## src/rtl/signal_sequencer.sv

```systemverilog
// Commanded playback sequencer for the waveform ROM: steps the read address by a
// programmable increment for a bounded (or continuous) number of table periods.
`timescale 1ns/1ps
module signal_sequencer #(
  parameter int NB_SEL   = 2,
  parameter int NB_COUNT = 10,
  parameter int NB_STEP  = 4,
  parameter int NB_BURST = 8
) (
  input  logic                i_clock,
  input  logic                i_reset,
  input  logic                i_cmd_valid,
  output logic                o_cmd_ready,
  input  logic [NB_SEL-1:0]   i_cmd_sel,
  input  logic [NB_STEP-1:0]  i_cmd_step,
  input  logic [NB_BURST-1:0] i_cmd_periods,
  input  logic                i_stop,
  output logic [NB_COUNT-1:0] o_addr,
  output logic [NB_SEL-1:0]   o_sel,
  output logic                o_valid,
  output logic                o_done
);

  typedef enum logic {IDLE, RUN} state_t;

  state_t              state;
  logic [NB_STEP-1:0]  step;
  logic [NB_BURST-1:0] remaining;
  logic [NB_COUNT:0]   next_addr;
  logic                carry;

  // One extra bit on the adder exposes the table wrap as a carry
  assign next_addr   = {1'b0, o_addr} + {{(NB_COUNT + 1 - NB_STEP){1'b0}}, step};
  assign carry       = next_addr[NB_COUNT];
  assign o_cmd_ready = (state == IDLE);

  always_ff @(posedge i_clock) begin
    if (i_reset) begin
      state     <= IDLE;
      o_addr    <= '0;
      o_sel     <= '0;
      o_valid   <= 1'b0;
      o_done    <= 1'b0;
      step      <= NB_STEP'(1);
      remaining <= '0;
    end else begin
      case (state)
        IDLE: begin
          o_done  <= 1'b0;
          o_valid <= 1'b0;
          o_addr  <= '0;
          if (i_cmd_valid) begin
            state     <= RUN;
            o_valid   <= 1'b1;
            o_sel     <= i_cmd_sel;
            step      <= (i_cmd_step == '0) ? NB_STEP'(1) : i_cmd_step;
            remaining <= i_cmd_periods;
          end
        end
        RUN: begin
          o_done <= 1'b0;
          // A stop beats the final carry, so an aborted burst never reports done
          if (i_stop) begin
            state   <= IDLE;
            o_addr  <= '0;
            o_valid <= 1'b0;
          end else if (carry && remaining == NB_BURST'(1)) begin
            state   <= IDLE;
            o_addr  <= '0;
            o_valid <= 1'b0;
            o_done  <= 1'b1;
          end else begin
            o_addr <= next_addr[NB_COUNT-1:0];
            // remaining == 0 marks continuous playback and is left untouched
            if (carry && remaining != '0)
              remaining <= remaining - NB_BURST'(1);
          end
        end
      endcase
    end
  end

endmodule

```

## config.mk

```make
export PLATFORM = asap7
export DESIGN_NAME = signal_sequencer
export DESIGN_NICKNAME = d
export VERILOG_FILES = /design/src/rtl/signal_sequencer.sv
export SDC_FILE = /design/constraint.sdc
export NUM_CORES = 1
export LEC_CHECK = 0
export ABC_AREA = 1
export BUFFER_PORTS_ARGS = -buffer_cell BUFx4_ASAP7_75t_R
export CAP_MARGIN = 5
export CELL_PAD_IN_SITES_DETAIL_PLACEMENT = 1
export CELL_PAD_IN_SITES_GLOBAL_PLACEMENT = 2
export CORE_MARGIN = 2
export CORE_UTILIZATION = 30
export CORNER = TC
export DETAILED_ROUTE_END_ITERATION = 10
export PLACE_DENSITY_LB_ADDON = 0.1
export SYNTH_ARGS = -nofsm -noshare
export SYNTH_HDL_FRONTEND = slang
export SYNTH_SLANG_ARGS = --single-unit
```

## constraint.sdc

```tcl
# times in ps, capacitances in fF
create_clock -name i_clock -period 297 [get_ports i_clock]
set_input_delay 14.85 -clock i_clock [delete_from_list [all_inputs] [get_ports i_clock]]
set_output_delay 14.85 -clock i_clock [all_outputs]
set_load 2 [all_outputs]
```

== Word level (Yosys, flattened, before mapping) ==
Index checks and enable logic that the tools add are counted.
Word-level totals
  register bits: 27
  output and inout bits: 15
Cells by class
  add/sub/neg operators: 2
  eq/ne operators: 6
  multiplexer cells: 19
  bitwise gates (word level): 1
  reductions and logical operators: 6
Operators by type and width (number)
  $mux 8: 4
  $mux 10: 2
  $pmux 10 s2: 1
  $pmux 8 s2: 1
  $add 10x4->11: 1
  $eq 8x1->1 const B: 1
  $reduce_bool 8->1: 1
  $sub 8x1->8 const B: 1
  $mux 1: 7
  $ne 2x2->1 const B: 3
  $pmux 1 s2: 3
  $logic_not 4->1: 1
  $mux 4: 1
  $reduce_and 4->1: 1
  $ne 3x2->1 const B: 1
  $logic_and 1x1->1: 2
  $ne 2x1->1 const B: 1
  $reduce_and 2->1: 1
  $not 1->1: 1

== Logic depth before layout (Yosys ltp) ==
Gate-level depths: netlist of the first run.
  depth after elaboration: 6
  depth in mapped cells: 9

== Worst setup path after synthesis of the first run ==
Ideal clock, no wire load.
  path type: flip-flop to flip-flop
  from: register step[0]
  to: register remaining[2]
  arrival time: 261.3 ps
  required time: 276.8 ps
  slack: 15.4 ps
  stages on the path, launching flop included: 10
  cell sequence: DFFHQNx1 -> NOR2x1 -> FAx1 -> INVx1 -> NAND3x1 -> AOI21x1 -> AOI21x1 -> BUFx6f -> OAI21x1 -> NOR2x2
Between the ends
  word-level cells in the longest chain between the ends: 4
RTL lines
  from (decl): line 27  | logic [NB_STEP-1:0] step;
  from (signal assigned): line 56  | step <= (i_cmd_step == '0) ? NB_STEP'(1) : i_cmd_step;
  $add 10x4->11 *: line 33  | assign next_addr = {1'b0, o_addr} + {{(NB_COUNT + 1 - NB_STEP){1'b0}}, step};
  $logic_and 1x1->1, on equally long branches: line 75, 67
  $ne 2x1->1 (no line) or $ne 2x2->1 (tied branches)
  $reduce_and 4->1 (no line) *
  to (signal assigned): line 57  | remaining <= i_cmd_periods;
  to (signal assigned): line 76  | remaining <= remaining - NB_BURST'(1);
  to (decl): line 28  | logic [NB_BURST-1:0] remaining;
Every way passes the cells marked *; elsewhere a longest branch is shown, timed or not.
A chain may end at the register's enable or synchronous reset.

== Worst setup path after layout of the first run ==
  from: register step[0]
  to: register o_addr[7]
Between the ends
  word-level cells in the longest chain between the ends: 5
RTL lines
  $add 10x4->11 *: line 33
  $logic_and 1x1->1: line 67  | end else if (carry && remaining == NB_BURST'(1)) begin
  $mux 10 *: line 67
  $mux 10 *: line 63  | if (i_stop) begin
  $pmux 10 s2 *: line 47  | case (state)
  to (signal assigned): line 73  | o_addr <= next_addr[NB_COUNT-1:0];
  to (decl): line 18  | output logic [NB_COUNT-1:0] o_addr,
Marked as above.

==> results of run 1 <==
per-stage QoR:
stage               hold WS (ps)  worst slack, ps  utilization (%)
floorplan                   21.2             15.4                -
global placement            49.1             18.9             37.6
detailed placement          49.4             13.2             37.6
CTS                        0.193             6.85             39.6
global route                3.09             1.83             40.2
finish                      1.64             13.8             40.2
metal layers:
layer | global-route usage, % | part of all wire, %
M7 | 0 | 0
M6 | 0 | 0
M5 | 1.47 | 4.8
M4 | 1.75 | 7.7
M3 | 6.36 | 43
M2 | 8.03 | 44
flip-flops by register name, indices dropped and copies added, names as in the netlist:
| signal | flops |
|---|---|
| o_sel | 2 |
| state | 1 |
| o_done | 1 |
| o_valid | 1 |
| o_addr | 10 |
| step | 4 |
| remaining | 8 |
logic make-up after synthesis:
| kind of cell | count (synthesis) | share of synthesized area, % |
|---|---|---|
| adder cells (fa/ha/maj) | 1 | 0.803 |
| AO/OA/AOI/OAI | 53 | 23.7 |
| flip-flops | 27 | 31.0 |
| AND/OR/NAND/NOR | 75 | 29.9 |
| XOR/XNOR | 9 | 5.68 |
| buffers and inverters | 41 | 8.89 |
cell type report:
cell class	instances	area, um^2	share of cell area (%)
clock buffer	4	0.656	2.01
inverter	37	1.71	5.22
multi-input combinational	138	15.3	46.9
timing repair buffer	55	5.21	15.9
tap	66	1.92	5.88
sequential	27	7.87	24.1
placed cells by master (no fill, tap or decap), types with 9 or more instances in the layout:
cell type  count
BUFx4         32
OA21x2         9
AND2x2        12
AOI21x1       14
NAND2x1       11
OAI21x1       20
INVx1         31
NOR2x1        28
DFFHQNx1      27
BUFx2         16
tightest hold or removal path, cell delays in order:
cell and delay (ps):
BUFx4 22, NOR2x1 11, AOI21x1 9, OAI21x1 11, NOR2x1 9
report_power, final:
group | total, uW | switching, uW | internal (uW)
sequential | 122 | 8.01 | 114
clock | 80.0 | 36.1 | 43.8
combinational | 77.4 | 39.1 | 38.2
timing repair:
| action | in CTS | in global routing |
|---|---|---|
| setup buffers | 0 | 5 |
| hold endpoints to repair | 7 | 0 |
| gates resized for setup | 0 | 1 |
| hold buffers | 13 | 0 |
| endpoints found under the setup margin | 0 | 9 |
worst min-delay path by stage:
stage | from | slack, ps | depth (start not counted) | endpoint
finish | i_cmd_periods[5] | 2 | 5 | remaining[5]
global route | i_cmd_periods[6] | 3 | 5 | remaining[6]
floorplan | i_cmd_step[3] | 21 | 2 | step[3]
detailed placement | i_cmd_step[3] | 49 | 3 | step[3]
CTS | i_cmd_periods[5] | 0.2 | 5 | remaining[5]
global placement | i_cmd_step[3] | 49 | 3 | step[3]
==> run metrics, run 1 <==
Worst Hold Class in2reg; pin count of the biggest net entering global routing 17; drt wl/cell 1.51 um; DRT iter0 DRCs 25; Synth area leaders DFFHQNx1 31%, NOR2x1 10%, OAI21x1 9.2%, AOI21x1 6.4%, INVx1 5.3%; Syn. warnings 1; Arr. time, crit path 324 ps; FP Rows 33; RSZ-0062 raised after global routing false; # fillers a little over 500; Max-slew headroom between 60 and 70%; M4 wire len 38 um; most frequent CP cell OAI21x1; setup TNS 0 ps; I/O Pins 33; worst reg2reg setup slack 14 ps; cell taking the most area after synthesis DFFHQNx1; Cell Chain, Critical Path NOR2x2 -> FAx1 -> BUFx3 -> OAI21x1 -> NAND3x1 -> OAI21x1 -> BUFx6f -> AOI21x1; total core area 81.3 um^2; Post-Syn Instances between 200 and 250; Pleak 0.0287 uW; Final Total Pwr ~280 uW; syn nets between 200 and 250; Critical path origin step[0]; Die Ht ~13 um; number of global-route vias before repair 1781; pwr/cell area 8550 nW/um^2; maximum clock path buffer count 2; Final min period roughly 280 ps; CP Buf/Inv Count 2; post-synthesis cell type count 29; share of post-route cells with drive strength above 1 41.4%; first-pass GRT wire length around 830 um; dpl cell area 30.6 um^2; GRT Total Usage 3.58%; Pins Over Slew Limit 0; hold violation count in the final report 0; worst r2r path cells 8; Layout Area Growth over Synthesis 28.7%; M3 WL 212 um; Via density 5.30; worst slew pin tran about 98 ps; worst r2r src step[0]; Max VDD drop 3.11 mV; # H-tree levels 1; CP Data Required Time 337 ps; status completed; root buffer cell BUFx2; Layout Cells excl Fill 327; via count 1734; fin nets 281; post-route ant nets 0; Post-synth top cells 31 x INVx1, 29 x NOR2x1, 27 x DFFHQNx1; DRC violation count after routing 0; n_diodes 0; DRT Pass-1 Iters 2; Synth Register Bits 27; DRT M2 WL 218 um; Clock Sinks 27; Setup crit end o_addr[7]; element type at the critical path end flop; chip width 13.2 um; top_reg_cell synth DFFHQNx1; Synth async-reset ratio 0%; global route overflow 0; RR Endpoint o_addr[7]; Final setup viols 0; sequential share of the synthesized area 31.0%; most frequent cell after synthesis INVx1; I/O Buffers 32; fmax 3530 MHz; Critical Path Fanout Max 10; total of max-cap violations 0; crit path launch type flop; Clock Skews 5.57 ps; Synth top area share 31.0%; Syn Std Cell Area 25.4 um^2; worst skew pair latency roughly 54 ps; Final HPWL DP 404 um; critical path class reg2reg; placed insts between 300 and 400; clock slew at the register clock pins of the worst setup and hold paths 52 ps; Routed WL 495 um; Critical Path Slowest Stage Cell DFFHQNx1; TritonCTS clock tree done; gpl congestion ~0.54; period utilization 95.4%; Top Family by Delay on Critical Path flip-flops; Die ar. 174 um^2; Initial Util a little under a third; post-route cell area 32.7 um^2; Crit path largest cell delay about 74 ps; Inserted Clock Buffers 3; Post-Syn Area per Cell 0.123 um^2; CP Depth 8
Power figures use the tool's default switching activity.
==> inputs of run 2 (changes only) <==
--- a/config.mk
+++ b/config.mk
@@ -5,7 +5,6 @@
 export SDC_FILE = /design/constraint.sdc
 export NUM_CORES = 1
 export LEC_CHECK = 0
-export ABC_AREA = 1
 export BUFFER_PORTS_ARGS = -buffer_cell BUFx4_ASAP7_75t_R
 export CAP_MARGIN = 5
 export CELL_PAD_IN_SITES_DETAIL_PLACEMENT = 1
==> run 2 against run 1 <==
Effect of this change:
- count of clock-buffer cells in the layout unchanged
- total power decreased by 16%
- clock skew is 0.30 ps higher
- utilization rose by 0.23 points
- routed wire length grew 6.3%
- sequential power barely moved
- critical endpoint is now o_addr[8]
- largest cell class unchanged
==> run metrics, run 2 <==
max reg flops 10 (unchanged); pwr/cell area 7710 nW/um^2 (was 8550 nW/um^2); Synth top area share 33.9% (was 31.0%); top_reg_cell synth DFFHQNx1 (unchanged); worst skew pair latency 53 ps (was 54 ps); Multi-input gate area 13.6 um^2 (was 15.3 um^2); most frequent CP cell AO21x2 (was OAI21x1); syn nets 203 (was 225); Pins Over Slew Limit 0 (unchanged); Most flops, register o_addr (unchanged); Reg area 7.87 um^2 (unchanged); Syn. warnings 1 (unchanged); commonest non-fill, non-tap cell in the layout BUFx4 (unchanged); clock slew at the register clock pins of the worst setup and hold paths 49 ps (was 52 ps); CTS resizes 0 (unchanged); maximum clock path buffer count 2 (unchanged); DRT Pass-1 Iters 2 (unchanged); largest family of logic cells by synthesized area simple AND/OR/NAND/NOR gates (unchanged); drt wl/cell 1.73 um (was 1.51 um); number of global-route vias before repair 1789 (was 1781); Post-synth top cells 27 x DFFHQNx1, 23 x NAND2x1, 22 x INVx1 (was 31 x INVx1, 29 x NOR2x1, 27 x DFFHQNx1); Max-slew headroom 79.5% (was 69.3%); Synth area leaders DFFHQNx1 34%, NAND2x1 8.7%, XNOR2x2 5.5%, OR3x1 5.3%, INVx1 4.1% (was DFFHQNx1 31%, NOR2x1 10%, OAI21x1 9.2%, AOI21x1 6.4%, INVx1 5.3%); fin nets 260 (was 281); cell taking the most area after synthesis DFFHQNx1 (unchanged); pin count of the biggest net entering global routing 21 (was 17); CP Data Required Time 341 ps (was 337 ps); CP Buf/Inv Count 0 (was 2); Pleak 0.0293 uW (was 0.0287 uW); fraction of the mapped netlist area in compound gates 19.1% (was 23.7%); worst reg2reg setup slack 3 ps (was 14 ps); worst slew pin tran 65.7 ps (was 98.1 ps); fmax 3400 MHz (was 3530 MHz); Psw 68.9 uW (was 83.3 uW); Top Family by Delay on Critical Path simple AND/OR/NAND/NOR gates (was flip-flops); critical path class reg2reg (unchanged); chip width 12.8 um (was 13.2 um); Final min period 294 ps (was 283 ps); I/O Buffers 32 (unchanged); share of post-route cells with drive strength above 1 47.1% (was 41.4%); Die Ht 12.8 um (was 13.2 um); crit path launch type flop (unchanged); # H-tree levels 1 (unchanged); GRT Total Usage 3.95% (was 3.58%); Simple-Gate Fraction of Synth Area 28.8% (was 29.9%); internal power 167 uW (was 196 uW); DRC violation count after routing 0 (unchanged); hold violation count in the final report 0 (unchanged); element type at the critical path end flop (unchanged); Layout Area Growth over Synthesis 31.5% (was 28.7%); Worst Hold Class in2reg (unchanged); Hold EP o_done (was remaining[5]); Synth Register Bits 27 (unchanged); gpl congestion 0.519 (was 0.545); sequential share of the synthesized area 33.9% (was 31.0%); Post-Syn Area per Cell 0.126 um^2 (was 0.123 um^2); Syn Std Cell Area 23.3 um^2 (was 25.4 um^2); Crit path largest cell delay 65 ps (was 74 ps); FP Rows 32 (was 33); Core Util, Final 40.5% (was 40.2%); Inserted Clock Buffers 3 (unchanged); Initial Util 30.8% (was 31.3%); Final Total Pwr 236 uW (was 280 uW); Critical Path Fanout Max 5 (was 10); Final setup viols 0 (unchanged); synthesized-area fraction occupied by adder cells 1.44% (was 0.803%); post-route ant nets 0 (unchanged); status completed (unchanged); RSZ-0062 raised after global routing true (was false); Critical Path Slowest Stage Cell DFFHQNx1 (unchanged); combinational power share 29.5% (was 27.7%); Net Sw Frac 29.2% (was 29.8%); # fillers 488 (was 505); TritonCTS clock tree done (unchanged); post-layout worst setup margin 3.17 ps (was 13.8 ps); Clock Sinks 27 (unchanged); I/O Pins 33 (unchanged); Final HPWL DP 427 um (was 404 um); clock network power share 20.1% (was 28.6%); Cell Chain, Critical Path NOR2x1 -> FAx1 -> AO21x2 -> AO21x2 -> OR4x1 -> XNOR2x2 -> AND2x2 (was NOR2x2 -> FAx1 -> BUFx3 -> OAI21x1 -> NAND3x1 -> OAI21x1 -> BUFx6f -> AOI21x1); RR Endpoint o_addr[8] (was o_addr[7]); period utilization 98.9% (was 95.4%); xor/xnor cell area share of the yosys netlist 8.28% (was 5.68%); Regs by FF count o_addr: 10 flops, remaining: 8 flops, step: 4 flops (unchanged); total core area 75.6 um^2 (was 81.3 um^2); setup TNS 0 ps (unchanged); Routed WL 526 um (was 495 um); most frequent cell after synthesis DFFHQNx1 (was INVx1); Reg power frac 50.4% (was 43.7%); worst r2r src step[0] (unchanged); Clock Skews 5.87 ps (was 5.57 ps); total of max-cap violations 0 (unchanged); Post-Syn Instances 184 (was 206); root buffer cell BUFx2 (unchanged); Via density 5.83 (was 5.30); Max VDD drop 1.58 mV (was 3.11 mV); Arr. time, crit path 338 ps (was 324 ps); DRT iter0 DRCs 12 (was 25); worst hold start i_stop (was i_cmd_periods[5]); global route overflow 0 (unchanged); first-pass GRT wire length 857 um (was 833 um); Synth async-reset ratio 0% (unchanged); hold path depth 4 (was 5); Die ar. 164 um^2 (was 174 um^2); pre-CTS setup slack -6.02 ps (was 13.2 ps); via count 1773 (was 1734); commonest non-fill, non-tap cells in the layout 32 x BUFx4, 27 x DFFHQNx1, 23 x NAND2x1 (was 32 x BUFx4, 31 x INVx1, 28 x NOR2x1); n_diodes 0 (unchanged); post-synthesis cell type count 33 (was 29); worst r2r path cells 7 (was 8); hold slack 3.86 ps (was 1.64 ps)
run 2: cell count changes in the layout (fill, tap and decap cells not counted), sizes merged, moves of 10 or more:
cell,before,now
AOI21,14,2
INV,37,22
NAND2,13,23
NOR2,34,7
OAI21,20,2
OR3,3,14
run 2: tightest hold or removal path: cells and delay by family:
family	cells	cell delay [ps]
buf+inv	2	26
simple gates	2	38
run 2: logic make-up after synthesis:
group | after synthesis
flip-flops | 27
adder cells (fa/ha/maj) | 2
AO/OA/AOI/OAI | 36
XOR/XNOR | 12
AND/OR/NAND/NOR | 74
buffers and inverters | 33
run 2: worst max-delay path by stage:
stage,start,to,slack (ps),cells past startpoint
2_1_floorplan,step[0],o_valid,-2,7
3_3_place_gp,o_addr[0],remaining[3],6,8
3_5_place_dp,o_addr[0],remaining[2],-6,8
4_1_cts,step[0],remaining[1],0.8,8
5_1_grt,o_addr[0],remaining[6],-8,8
6_report,step[0],o_addr[8],3,7
run 2: cell type report:
cell class                      count  share of cell area [%]
Tap cell                           64                    6.10
Inverter                           22                    3.20
Timing Repair Buffer               63                    19.6
Multi-Input combinational cell    124                    44.4
Clock buffer                        4                   0.954
Sequential cell                    27                    25.8
run 2: layer usage:
metal,global-route usage (%),vias up,routed length (um)
M1,-,735,-
M2,8.69,971,220
M3,7.66,49,248
M4,1.69,18,38
M5,1.16,0,18
M6,0,0,0
M7,0,-,0
run 2: what timing repair did:
item / 4_1_cts / 5_1_grt
endpoints found under the hold margin: 13 / 0
setup endpoints to repair: 6 / 7
setup buffers: 3 / 0
hold buffers: 7 / 0
pin swaps: 7 / 5
run 2: through the flow:
step,instances,instance area [um^2]
floorplan,184,23.5
global placement,290,29.5
detailed placement,290,29.5
CTS,304,30.6
global route,304,30.6
finish,304,30.6
run 2: power groups by stage:
| stage | logic [uW] | clock network, uW | registers, uW |
|---|---|---|---|
| finish | 69.4 | 47.5 | 119 |
| global route | 73.1 | 51.2 | 119 |
| detailed placement | 67.8 | 0 | 124 |
| CTS | 70.2 | 48.5 | 119 |
| global placement | 67.3 | 0 | 124 |
| floorplan | 49.1 | 0 | 125 |
